<file path="config.mk">
export PLATFORM = asap7
export DESIGN_NAME = axon_spike_scheduler_flat
export DESIGN_NICKNAME = d
export VERILOG_FILES = /design/src/rtl/axon_spike_scheduler_if.sv /design/src/rtl/axon_spike_scheduler.sv /design/src/flat_wrapper.sv
export SDC_FILE = /design/constraint.sdc
export NUM_CORES = 1
export LEC_CHECK = 0
export BUFFER_PORTS_ARGS = -buffer_cell BUFx4_ASAP7_75t_R
export CAP_MARGIN = 20
export CORE_ASPECT_RATIO = 1.2
export CORE_UTILIZATION = 53
export CORNER = WC
export DETAILED_ROUTE_END_ITERATION = 8
export PLACE_DENSITY = 0.73
export SLEW_MARGIN = 20
export SYNTH_ARGS = -nofsm -noshare
export SYNTH_HDL_FRONTEND = slang
export SYNTH_SLANG_ARGS = --single-unit
</file>
<file path="constraint.sdc">
# times in ps, capacitances in fF
create_clock -name clk -period 1360 [get_ports clk]
set_input_delay 68 -clock clk [delete_from_list [all_inputs] [get_ports clk]]
set_output_delay 68 -clock clk [all_outputs]
set_load 2 [all_outputs]
</file>
<file path="src/rtl/axon_spike_scheduler_if.sv">
// Handshake bundle between the soma-side producer, the axon spike scheduler and the synapse/router consumer.
// SPIKE_COUNT_EN adds the spike_count signal to the bundle.
interface axon_spike_if #(
  parameter int DEPTH = 8,
  parameter int CNT_W = 16
);
  localparam int SLOT_W = (DEPTH > 1) ? $clog2(DEPTH) : 1;
  localparam int PCNT_W = $clog2(DEPTH + 1);

  logic              in_valid;
  logic [15:0]       in_delay;
  logic              in_full;
  logic              out_valid;
  logic              out_ready;
  logic [SLOT_W-1:0] out_slot;
  logic [PCNT_W-1:0] pending_cnt;
  logic              drop;
  logic              overflow;
`ifdef SPIKE_COUNT_EN
  logic [CNT_W-1:0]  spike_count;
`else
  localparam int unused_cnt_w = CNT_W;
`endif

  modport master (
    output in_valid, in_delay, out_ready,
    input  in_full, out_valid, out_slot, pending_cnt, drop, overflow
`ifdef SPIKE_COUNT_EN
    , input spike_count
`endif
  );

  modport slave (
    input  in_valid, in_delay, out_ready,
    output in_full, out_valid, out_slot, pending_cnt, drop, overflow
`ifdef SPIKE_COUNT_EN
    , output spike_count
`endif
  );
endinterface

</file>
<file path="src/rtl/axon_spike_scheduler.sv">
// Axon delay scheduler: parks each fired spike in a delay slot for its axon delay (in ticks) and
// presents expired spikes lowest-slot-first. Define SPIKE_COUNT_EN to add the delivered-spike counter.
module axon_spike_scheduler #(
  parameter int DEPTH = 8,
  parameter int CNT_W = 16
) (
  input  logic clk,
  input  logic rst,
  input  logic clr,
  input  logic tick,
  axon_spike_if.slave bus
);
  localparam int SLOT_W = (DEPTH > 1) ? $clog2(DEPTH) : 1;
  localparam int PCNT_W = $clog2(DEPTH + 1);

  localparam logic [1:0] S_FREE  = 2'd0;
  localparam logic [1:0] S_WAIT  = 2'd1;
  localparam logic [1:0] S_READY = 2'd2;

  // 8.8 delay -> whole ticks, round half up, saturate at 255.
  function automatic logic [7:0] delay_to_ticks(input logic [8:0] dly_int_half);
    logic [8:0] sum;
    sum = {1'b0, dly_int_half[8:1]} + {8'd0, dly_int_half[0]};
    return sum[8] ? 8'hFF : sum[7:0];
  endfunction

  logic [1:0]        state_q [DEPTH];
  logic [1:0]        state_d [DEPTH];
  logic [7:0]        cnt_q   [DEPTH];
  logic [7:0]        cnt_d   [DEPTH];
  logic              drop_q, drop_d;
  logic              overflow_q, overflow_d;

  logic              free_found, rdy_found;
  logic [SLOT_W-1:0] free_idx, rdy_idx;
  logic [PCNT_W-1:0] pend;
  logic [7:0]        in_ticks;
  logic              accept;
  logic              unused_frac;

  assign unused_frac = ^bus.in_delay[6:0];
  assign in_ticks    = delay_to_ticks(bus.in_delay[15:7]);

  // Scanning from the top down leaves the lowest matching index in the result.
  always_comb begin
    free_found = 1'b0;
    free_idx   = '0;
    rdy_found  = 1'b0;
    rdy_idx    = '0;
    pend       = '0;
    for (int i = DEPTH - 1; i >= 0; i--) begin
      if (state_q[i] == S_FREE) begin
        free_found = 1'b1;
        free_idx   = SLOT_W'(i);
      end
      if (state_q[i] == S_READY) begin
        rdy_found = 1'b1;
        rdy_idx   = SLOT_W'(i);
      end
      if (state_q[i] != S_FREE) pend = pend + PCNT_W'(1);
    end
  end

  assign accept = rdy_found & bus.out_ready;

  // Tick, handshake and allocation each only ever touch WAIT, READY and FREE slots respectively.
  always_comb begin
    state_d    = state_q;
    cnt_d      = cnt_q;
    drop_d     = 1'b0;
    overflow_d = overflow_q;
    if (clr) begin
      for (int i = 0; i < DEPTH; i++) state_d[i] = S_FREE;
      overflow_d = 1'b0;
    end else begin
      if (tick) begin
        for (int i = 0; i < DEPTH; i++) begin
          if (state_q[i] == S_WAIT) begin
            cnt_d[i] = cnt_q[i] - 8'd1;
            if (cnt_q[i] == 8'd1) state_d[i] = S_READY;
          end
        end
      end
      if (accept) state_d[rdy_idx] = S_FREE;
      if (bus.in_valid) begin
        if (free_found) begin
          state_d[free_idx] = (in_ticks == 8'd0) ? S_READY : S_WAIT;
          cnt_d[free_idx]   = in_ticks;
        end else begin
          drop_d     = 1'b1;
          overflow_d = 1'b1;
        end
      end
    end
  end

  always_ff @(posedge clk or negedge rst) begin
    if (!rst) begin
      state_q    <= '{default: S_FREE};
      drop_q     <= 1'b0;
      overflow_q <= 1'b0;
    end else begin
      state_q    <= state_d;
      drop_q     <= drop_d;
      overflow_q <= overflow_d;
    end
  end

  // Countdown values are only meaningful while a slot is WAIT, so they carry no reset.
  always_ff @(posedge clk) begin
    cnt_q <= cnt_d;
  end

`ifdef SPIKE_COUNT_EN
  logic [CNT_W-1:0] spike_count_q, spike_count_d;

  always_comb begin
    spike_count_d = spike_count_q;
    if (clr)         spike_count_d = '0;
    else if (accept) spike_count_d = spike_count_q + CNT_W'(1);
  end

  always_ff @(posedge clk or negedge rst) begin
    if (!rst) spike_count_q <= '0;
    else      spike_count_q <= spike_count_d;
  end

  assign bus.spike_count = spike_count_q;
`else
  localparam int unused_cnt_w = CNT_W;
`endif

  assign bus.in_full     = ~free_found;
  assign bus.out_valid   = rdy_found;
  assign bus.out_slot    = rdy_idx;
  assign bus.pending_cnt = pend;
  assign bus.drop        = drop_q;
  assign bus.overflow    = overflow_q;
endmodule

</file>
<file path="src/flat_wrapper.sv">
// flat-port wrapper written by rule: the top's interface ports become plain ports
module axon_spike_scheduler_flat 
#(
  parameter int DEPTH = 8,
  parameter int CNT_W = 16
)
  (clk, rst, clr, tick, bus_in_valid, bus_in_delay, bus_out_ready, bus_in_full, bus_out_valid, bus_out_slot, bus_pending_cnt, bus_drop, bus_overflow);
  axon_spike_if #(.DEPTH(DEPTH), .CNT_W(CNT_W)) bus_i ();
  input  logic clk;
  input  logic rst;
  input  logic clr;
  input  logic tick;
  input wire logic [$bits(bus_i.in_valid)-1:0] bus_in_valid;
  input wire logic [$bits(bus_i.in_delay)-1:0] bus_in_delay;
  input wire logic [$bits(bus_i.out_ready)-1:0] bus_out_ready;
  output wire logic [$bits(bus_i.in_full)-1:0] bus_in_full;
  output wire logic [$bits(bus_i.out_valid)-1:0] bus_out_valid;
  output wire logic [$bits(bus_i.out_slot)-1:0] bus_out_slot;
  output wire logic [$bits(bus_i.pending_cnt)-1:0] bus_pending_cnt;
  output wire logic [$bits(bus_i.drop)-1:0] bus_drop;
  output wire logic [$bits(bus_i.overflow)-1:0] bus_overflow;
  assign bus_i.in_valid = bus_in_valid;
  assign bus_i.in_delay = bus_in_delay;
  assign bus_i.out_ready = bus_out_ready;
  assign bus_in_full = bus_i.in_full;
  assign bus_out_valid = bus_i.out_valid;
  assign bus_out_slot = bus_i.out_slot;
  assign bus_pending_cnt = bus_i.pending_cnt;
  assign bus_drop = bus_i.drop;
  assign bus_overflow = bus_i.overflow;
  axon_spike_scheduler #(.DEPTH(DEPTH), .CNT_W(CNT_W)) u_core (.clk(clk), .rst(rst), .clr(clr), .tick(tick), .bus(bus_i));
endmodule
</file>
==> results.sh, run 1 <==
export IMPL_status="finished clean"
export IMPL_hp_class="input port to async pin"
export IMPL_ys_top_cells_by_area="DFFHQNx1 23%, DFFASRHQNx1 8.3%, OA21x2 8.2%"
export IMPL_cp_slowest_cell="DFFASRHQNx1"
export IMPL_cp_top_family="XOR/XNOR gates"
export IMPL_ys_seq_area_share_pct=31.0
export IMPL_cp_end_kind="output pin"
export IMPL_die_y_um=15.6
export IMPL_clock_skew_ps=7.13
export IMPL_ys_ff_latch=82
export IMPL_grt_overflow=0
export IMPL_gp_congestion=0.597
export IMPL_required_ps=1292
export IMPL_rsz0062_at_grt="false"
export IMPL_syn_mean_instance_area_um2=0.126
export IMPL_hpwlAfterDp_um=1210
export IMPL_yosysTopAreaCell="DFFHQNx1"
export IMPL_maxSlewHeadroom_pct=26.0
export IMPL_fin_nets=703
export IMPL_cp_arrival_ps=618
export IMPL_postRouteAntennaNets=0
export IMPL_cts_buffers=9
export IMPL_worstPathMaxFanout=8
export IMPL_dp_cells=763
export IMPL_setup_tns_ps=0
export IMPL_num_rows=50
export IMPL_core_area_um2=153
export IMPL_via_count=6127
export IMPL_start_util_pct=53.7
export IMPL_viasPerCell=7.80
export IMPL_finalSetupViolations=0
export IMPL_die_area_um2=209
export IMPL_clk_pin_slew_ps=37
export IMPL_worst_slew_pin_slew_ps=237
export IMPL_area_delta_synth_final_pct=7.82
export IMPL_cap_violations=0
export IMPL_yosysMostFrequentCell="INVx1"
export IMPL_cts_root_buf="BUFx4"
export IMPL_synth_async_reset_ratio_pct=22.0
export IMPL_drive_gt1_share_pct=28.1
export IMPL_clockBufferDepth=2
export IMPL_portBuffers=25
export IMPL_yosys_warnings=1
export IMPL_cp_cell_sequence="NAND2x2 > XOR2x2 > XNOR2x1 > XNOR2x2 > XNOR2x2 > MAJx2 > XNOR2x1 > BUFx4"
export IMPL_first_pass_iters=3
export IMPL_grt_pass1_vias=5781
export IMPL_clk_latency_ps=95
export IMPL_post_route_period_util_pct=50.5
export IMPL_synth_cells=654
export IMPL_cts_tree="done"
export IMPL_ys_types=43
export IMPL_critPathKind="flop to output pin"
export IMPL_power_density_nw_per_um2=1450
export IMPL_finalWorstSetupSlack_ps=674
export IMPL_grt_max_degree=61
export IMPL_clkSinkCount=82
export IMPL_synth_top_area_share_pct=22.7
export IMPL_synthesis_area_um2=82.2
export IMPL_slew_viol_final=0
export IMPL_hold_viol_final=0
export IMPL_stdcell_count=786
export IMPL_wl_per_cell_um=2.19
export IMPL_p_leak_uw=1.18
export IMPL_synth_flop_cell="DFFHQNx1"
export IMPL_cts_resized=0
export IMPL_yosys_top_cells_count="73 x INVx1, 66 x OA21x2, 64 x DFFHQNx1"
export IMPL_drt_iter0_drc=214
export IMPL_fmax_mhz=1460
export IMPL_pre_cts_slack_ps=745
export IMPL_max_stage_delay_ps=143
export IMPL_antennaDiodeCount=0
export IMPL_track_usage_pct=10.1
export IMPL_cp_num_buf_inv=1
export IMPL_finalCriticalPeriod_ps=686
export IMPL_num_io_pins=33
export IMPL_htreeDepth=3
export IMPL_die_w_um=13.4
export IMPL_worstSetupStartpointType="flop"
export IMPL_remaining_drc_errors=0
export IMPL_grt_first_pass_wirelength_um=2740
export IMPL_ir_drop_v=0.000467
export IMPL_drt_total_wl_um=1720
## path summary, 6_finish.rpt
| kind | cells past startpoint | slack, ps | startpoint | endpoint |
|---|---|---|---|---|
| setup reg to reg | 9 | 750 | u_core.state_q[13] | u_core.cnt_q[7] |
| setup / recovery | 8 | 674 | u_core.state_q[1] | bus_pending_cnt[1] |
| min in group clk | 3 | 49 | bus_in_valid | u_core.bus.drop |
| max in group asynchronous | 4 | 1258 | rst | u_core.state_q[15] |
| hold reg to reg | 1 | 82 | u_core.cnt_q[3] | u_core.cnt_q[3] |
| hold / removal | 3 | 12 | rst | u_core.state_q[11] |
## worst register-to-register path: stages (launching register included)
cell and delay [ps]:
DFFASRHQNx1 139, NAND2x2 57, AND2x4 46, NAND2x2 17, OR4x1 78, OR3x1 82
BUFx4f 54, BUFx4f 41, NAND3x2 23, AND4x2 51
## through the flow
step / area [µm²] / utilization, % / power (µW) / hold WS (ps)
floorplan: 83.0 / - / 85.8 / 39.8
global placement: 85.7 / 56.0 / 89.5 / 80.6
detailed placement: 85.7 / 56.0 / 90.0 / 81.8
CTS: 87.9 / 57.4 / 128 / 8.68
global route: 88.6 / 57.9 / 132 / 6.11
finish: 88.6 / 57.9 / 128 / 12.2
## flip-flops by register name, summed over array words and instances (netlist names)
name / cells
u_core.bus.overflow: 1
u_core.state_q: 16
u_core.bus.drop: 1
u_core.cnt_q: 64
## cells in the final DEF, fill, tap and decap left out, types with 3 or more instances in the layout
cell type and instances:
OR3x1 13, BUFx2 5, OA21x2 66, AOI22x1 11, BUFx4 34, BUFx8 3, OR4x1 4, OA22x2 3
OAI22x1 45, XNOR2x2 6, MAJx2 3, AO32x1 11, AO21x1 51, OR2x4 3, NAND2x1 44, INVx1 72
OAI21x1 14, NOR2x1 17, AND5x1 11, AOI21x1 21, AND4x2 6, AND2x2 23, AND2x4 3, TIEHIx1 18
AND4x1 20, DFFHQNx1 64, AND3x1 32, NAND2x2 5, OR2x2 12, OA211x2 3, DFFASRHQNx1 18, XOR2x2 4
AO22x1 21
## power breakdown
group	leakage [µW]	internal (µW)	total, µW	switching (µW)
clock network	0.0351	21.0	39.7	18.7
registers	0.228	60.3	67.2	6.74
logic	0.913	9.35	21.5	11.3
total	1.18	90.6	128	36.7
## final cells by class
cell class	count	area (µm²)
fill	810	64.4
timing repair buffer	33	3.62
inverter	73	3.22
tap	100	2.92
multi-input combinational	464	50.6
clock buffer	16	2.00
sequential	82	25.5
tie	18	0.787
## cells by family after synthesis
logic type      Yosys count  synth area share, %
simple gates            200                 23.8
flops                    82                 31.0
fa+ha+maj                 3                0.479
xor+xnor                 12                 2.38
buf+inv                 107                 7.38
compound gates          249                 34.9
other cells               1               0.0532
## timing repair
action / in CTS / in global routing
hold buffers: 3 / 0
setup buffers: 0 / 0
endpoints found under the hold margin: 18 / 0
endpoints found under the setup margin: 0 / 0
## per-layer routing
layer	up-vias	share of wire (%)	routed length (µm)	global-route usage (%)
M2	3413	38	650	23.1
M5	0	1.8	31	2.67
M7	-	0	0	0
M3	299	53	910	21.8
M1	2394	-	-	-
M6	0	0	0	0
M4	21	7.4	127	1.41
No activity file was read; power rests on OpenSTA's default activity.
==> run 2, diff against run 1 <==
Settings changed: ABC_AREA set to 1, PLACE_DENSITY 0.73 to 0.72.
Clock period 1360 ps to 660 ps, I/O delays scaled along.
==> run 2 against run 1 <==
Effect of this change:
- sequential cell count unchanged
- global-route usage down 0.86 points
- combinational power rose to 5.2 times the previous value
- setup slack worse by 650 ps
- sequential share of layout area down 3.0 points
- cell count up 15%
- design area up 11%
- largest power group unchanged
==> results.sh, run 2 <==
export IMPL_status="finished clean"
export IMPL_cts_buffers=9
export IMPL_synthSimpleGateAreaFrac_pct=28.1
export IMPL_synth_flop_cell="DFFHQNx1"
export IMPL_grt_max_degree=43
export IMPL_die_w_um=14.0
export IMPL_viasPerCell=7.05
export IMPL_drive_gt1_share_pct=27.8
export IMPL_grt_overflow=0
export IMPL_remaining_drc_errors=0
export IMPL_antennaDiodeCount=0
export IMPL_maxSlewHeadroom_pct=30.1
export IMPL_synthesis_area_um2=91.1
export IMPL_clockBufferDepth=2
export IMPL_core_area_um2=168
export IMPL_clkSinkCount=82
export IMPL_ys_seq_area_share_pct=28.0
export IMPL_track_usage_pct=9.28
export IMPL_clk_pin_slew_ps=37
export IMPL_cts_tree="done"
export IMPL_worstSetupStartpointType="flop"
export IMPL_die_y_um=16.4
export IMPL_yosys_warnings=1
export IMPL_register_area_um2=25.5
export IMPL_area_delta_synth_final_pct=8.47
export IMPL_portBuffers=25
export IMPL_finalCriticalPeriod_ps=638
export IMPL_power_density_nw_per_um2=3490
export IMPL_htreeDepth=3
export IMPL_drt_iter0_drc=117
export IMPL_largestRegisters="u_core.cnt_q (64), u_core.state_q (16)"
export IMPL_ys_top_cells_by_area="DFFHQNx1 20%, OAI21x1 8.8%, XOR2x2 8.6%"
export IMPL_m3_length_um=874
export IMPL_first_pass_iters=4
export IMPL_syn_mean_instance_area_um2=0.122
export IMPL_ir_drop_v=0.00123
export IMPL_num_rows=52
export IMPL_clock_skew_ps=7.47
export IMPL_post_route_period_util_pct=96.6
export IMPL_critPathKind="flop to output pin"
export IMPL_postRouteAntennaNets=0
export IMPL_p_leak_uw=1.24
export IMPL_fmax_mhz=1570
export IMPL_largest_register_ffs=64
export IMPL_clk_latency_ps=97
export IMPL_synth_async_reset_ratio_pct=22.0
export IMPL_hp_class="input port to flop"
export IMPL_slew_viol_final=0
export IMPL_hold_viol_final=0
export IMPL_drt_total_wl_um=1710
export IMPL_worst_slew_pin_slew_ps=224
export IMPL_yosys_top_cells_count="83 x INVx1, 82 x AO21x1, 69 x OAI21x1"
export IMPL_yosysMostFrequentCell="INVx1"
export IMPL_wl_m2_um=675
export IMPL_cap_violations=0
export IMPL_fin_nets=818
export IMPL_cts_root_buf="BUFx4"
export IMPL_required_ps=627
export IMPL_multi_input_area_um2=59.5
export IMPL_yosysTopAreaCell="DFFHQNx1"
export IMPL_fill_cells=894
export IMPL_wl_per_cell_um=1.89
export IMPL_cp_end_kind="output pin"
export IMPL_top_register="u_core.cnt_q"
export IMPL_start_util_pct=54.4
export IMPL_synth_fa_ha_area_share_pct=0.144
export IMPL_synth_comb_area_leader="simple AND/OR/NAND/NOR gates"
export IMPL_worstPathMaxFanout=4
export IMPL_synth_cells=749
export IMPL_setup_tns_ps=0
export IMPL_via_count=6380
export IMPL_routed_wl_m4_um=123
export IMPL_synth_compound_area_share_pct=27.3
export IMPL_finalSetupViolations=0
export IMPL_highest_layer="M5"
export IMPL_cp_arrival_ps=605
export IMPL_whs_ps=9.23
export IMPL_ys_types=37
export IMPL_gp_congestion=0.526
export IMPL_die_area_um2=229
export IMPL_ys_ff_latch=82
export IMPL_grt_first_pass_wirelength_um=2760
export IMPL_grt_pass1_vias=5926
export IMPL_num_io_pins=33
export IMPL_synth_xor_area_share_pct=9.68
export IMPL_final_cell_mix="82 x INVx1, 82 x AO21x1, 69 x OAI21x1, 64 x DFFHQNx1, 52 x AND2x2"
export IMPL_hpwlAfterDp_um=1260
export IMPL_synth_top_area_share_pct=20.5
## run 2: path summary, 6_finish.rpt
check                                   start             endpoint  slack [ps]  cells after the start
min reg2reg                  u_core.cnt_q[59]     u_core.cnt_q[59]          80                      1
max in group asynchronous                 rst   u_core.state_q[12]         599                      4
min in group asynchronous                 rst  u_core.bus.overflow          24                      4
max                         u_core.state_q[0]   bus_pending_cnt[2]          22                     10
min                              bus_in_valid      u_core.bus.drop           9                      3
max reg2reg                u_core.state_q[15]    u_core.state_q[1]         100                      9
## run 2: cells by family after synthesis
logic type,count (synthesis)
other,1
buffers and inverters,117
AO/OA/AOI/OAI,227
XOR/XNOR,55
flip-flops,82
adder cells (fa/ha/maj),1
AND/OR/NAND/NOR,266
## run 2: final cells by class
class | instances | share of cell area (%)
clock buffers | 13 | 1.49
tie cells | 18 | 0.797
well taps | 104 | 3.07
inverters | 89 | 4.13
repair buffers | 47 | 4.29
multi-input cells | 549 | 60.2
flip-flops and latches | 82 | 25.8
clock inverters | 3 | 0.251
## run 2: repair_timing
action / CTS / global route
hold buffers: 2 / 1
setup buffers: 4 / 8
gates cloned: 0 / 0
pin swaps: 0 / 3
endpoints found under the setup margin: 1 / 2
endpoints found under the hold margin: 18 / 4
gates resized for setup: 0 / 2
## run 2: metrics by stage
step / worst slack [ps] / util (%) / instances / power [µW] / instance area (µm²)
2_1_floorplan: 159 / - / 766 / 260 / 91.9
3_3_place_gp: 112 / 57.2 / 874 / 272 / 95.9
3_5_place_dp: 108 / 57.2 / 874 / 274 / 95.9
4_1_cts: 1.15 / 58.5 / 896 / 346 / 98.1
5_1_grt: -1.11 / 59.0 / 905 / 357 / 98.8
6_report: 22.4 / 59.0 / 905 / 345 / 98.8
## run 2: layer usage
metal  track usage [%]  up-vias
M3                19.4      276
M1                   -     2580
M6                   0        0
M4                1.36       27
M2                21.5     3497
M7                   0        -
M5                2.62        0
## run 2: critical path, cell delays in order, from the launching register on
cell and delay [ps]:
DFFASRHQNx1 121, NAND2x2 42, XNOR2x2 72, NOR2x1 31, OAI21x1 27, AOI21x1 43, NOR2x1 34, AND2x2 37
AOI21x1 19, XOR2x2 42, BUFx4 41
## run 2: power by group
part	switching [µW]	internal (µW)	total [µW]
registers	23.4	136	159
logic	51.5	59.2	112
clock network	40.8	33.2	74.0
==> run 3, diff against run 2 <==
Settings changed: CORE_UTILIZATION 53 to 33, PLACE_DENSITY 0.72 to unset.
==> run 3 against run 2 <==
Effect of this change:
- sequential power hardly changed
- via count fell by 1.6%
- sequential cell count unchanged
==> results.sh, run 3 (synthesized netlist as in run 2, its figures left out) <==
export IMPL_die_area_um2=347
export IMPL_area_delta_synth_final_pct=10.1
export IMPL_p_leak_uw=1.25
export IMPL_clock_skew_ps=7.80
export IMPL_gp_congestion=0.550
export IMPL_hpwlAfterDp_um=1300
export IMPL_grt_pass1_vias=5919
export IMPL_via_count=6276
export IMPL_status="finished clean"
export IMPL_slew_viol_final=0
export IMPL_power_uw=354
export IMPL_grt_overflow=0
export IMPL_stdcell_count=936
export IMPL_drive_gt1_share_pct=27.9
export IMPL_remaining_drc_errors=0
export IMPL_cp_arrival_ps=606
export IMPL_final_cell_mix="82 x INVx1, 82 x AO21x1, 69 x OAI21x1, 64 x DFFHQNx1"
export IMPL_drt_iter0_drc=149
export IMPL_cp_slowest_cell="DFFASRHQNx1"
export IMPL_num_rows=67
export IMPL_clkSinkCount=82
export IMPL_drt_total_wl_um=1770
export IMPL_path_common_cell="XOR2x2"
export IMPL_worst_slew_pin_slew_ps=211
export IMPL_largest_register_ffs=64
export IMPL_fin_nets=819
export IMPL_clk_latency_ps=96
export IMPL_wl_per_cell_um=1.89
export IMPL_cp_end_kind="output pin"
export IMPL_finalSetupViolations=0
export IMPL_post_route_period_util_pct=96.8
export IMPL_postRouteAntennaNets=0
export IMPL_clockBufferDepth=2
export IMPL_hold_viol_final=0
export IMPL_num_io_pins=33
export IMPL_worstPathMaxFanout=5
export IMPL_ir_drop_v=0.00142
export IMPL_track_usage_pct=6.33
export IMPL_cts_buffers=9
export IMPL_pre_cts_slack_ps=109
export IMPL_antennaDiodeCount=0
export IMPL_die_w_um=17.2
export IMPL_dp_cells=906
export IMPL_final_area_um2=100
export IMPL_htreeDepth=3
export IMPL_post_dp_cell_area_um2=96.9
export IMPL_fmax_mhz=1560
export IMPL_grt_first_pass_wirelength_um=2850
export IMPL_required_ps=627
export IMPL_top_register="u_core.cnt_q"
export IMPL_max_stage_delay_ps=129
export IMPL_worstSetupStartpointType="flop"
export IMPL_clk_pin_slew_ps=43
export IMPL_largestRegisters="u_core.cnt_q (64), u_core.state_q (16)"
export IMPL_whs_ps=10.8
export IMPL_power_density_nw_per_um2=3530
export IMPL_core_area_um2=274
export IMPL_finalWorstSetupSlack_ps=20.9
export IMPL_start_util_pct=33.3
export IMPL_cts_tree="done"
export IMPL_cp_cell_sequence="NAND2x2 > XNOR2x2 > NAND2x2 > AOI21x1 > XOR2x2 > XOR2x2 > NAND2x1 > XOR2x2 > BUFx4f"
export IMPL_hp_class="input port to flop"
export IMPL_maxSlewHeadroom_pct=34.0
export IMPL_die_y_um=20.2
export IMPL_finalCriticalPeriod_ps=639
export IMPL_viasPerCell=6.71
export IMPL_critPathKind="flop to output pin"
export IMPL_fill_cells=1357
export IMPL_cts_root_buf="BUFx4"
export IMPL_cap_violations=0
export IMPL_portBuffers=25
export IMPL_grt_max_degree=49
export IMPL_first_pass_iters=4
-- run 3: power by group --
group | switching, µW | leakage (µW) | total, µW | internal [µW]
clock | 43.8 | 0.0357 | 83.8 | 39.9
sequential | 23.0 | 0.216 | 159 | 136
combinational | 51.3 | 0.995 | 112 | 59.5
-- run 3: worst paths after layout --
check	to	cells past startpoint	slack, ps	startpoint
setup / recovery	bus_pending_cnt[2]	9	21	u_core.state_q[0]
hold / removal	u_core.bus.drop	3	11	bus_in_valid
setup reg to reg	u_core.state_q[4]	10	104	u_core.state_q[4]
hold reg to reg	u_core.cnt_q[59]	1	82	u_core.cnt_q[59]
max in group asynchronous	u_core.state_q[0]	4	593	rst
min in group asynchronous	u_core.state_q[3]	4	22	rst
-- run 3: what timing repair did --
item / CTS / global route
pin swaps: 0 / 10
endpoints found under the hold margin: 18 / 0
resized for setup: 0 / 3
setup buffers: 3 / 8
hold buffers: 3 / 0
endpoints found under the setup margin: 1 / 2
-- run 3: final cells by class --
type	instances	area [µm²]	area share, %
tie cells	18	0.787	0.785
repair buffers	48	4.37	4.36
clock inverters	4	0.569	0.567
well taps	134	3.91	3.90
inverters	89	4.08	4.07
flip-flops and latches	82	25.5	25.4
multi-input cells	549	59.5	59.3
clock buffers	12	1.63	1.63
-- run 3: critical path, delay by kind of cell, from the launching register on --
family | cells | cell delay (ps)
XOR/XNOR | 4 | 235
flip-flops | 1 | 129
buffers and inverters | 1 | 26
AND/OR/NAND/NOR | 3 | 99
AO/OA/AOI/OAI | 1 | 22
-- run 3: metal layers --
metal | vias up | global-route usage (%) | wire (µm)
M6 | 0 | 0 | 0
M5 | 0 | 1.52 | 25
M2 | 3458 | 15.8 | 792
M3 | 219 | 12.5 | 846
M4 | 17 | 0.893 | 101
M7 | - | 0 | 0
M1 | 2582 | - | -
-- run 3: metrics by stage --
| step | utilization, % | TNS, ps |
|---|---|---|
| floorplan | - | 0 |
| global placement | 35.4 | 0 |
| detailed placement | 35.4 | 0 |
| CTS | 36.4 | 0 |
| global route | 36.7 | -1.19 |
| finish | 36.7 | 0 |
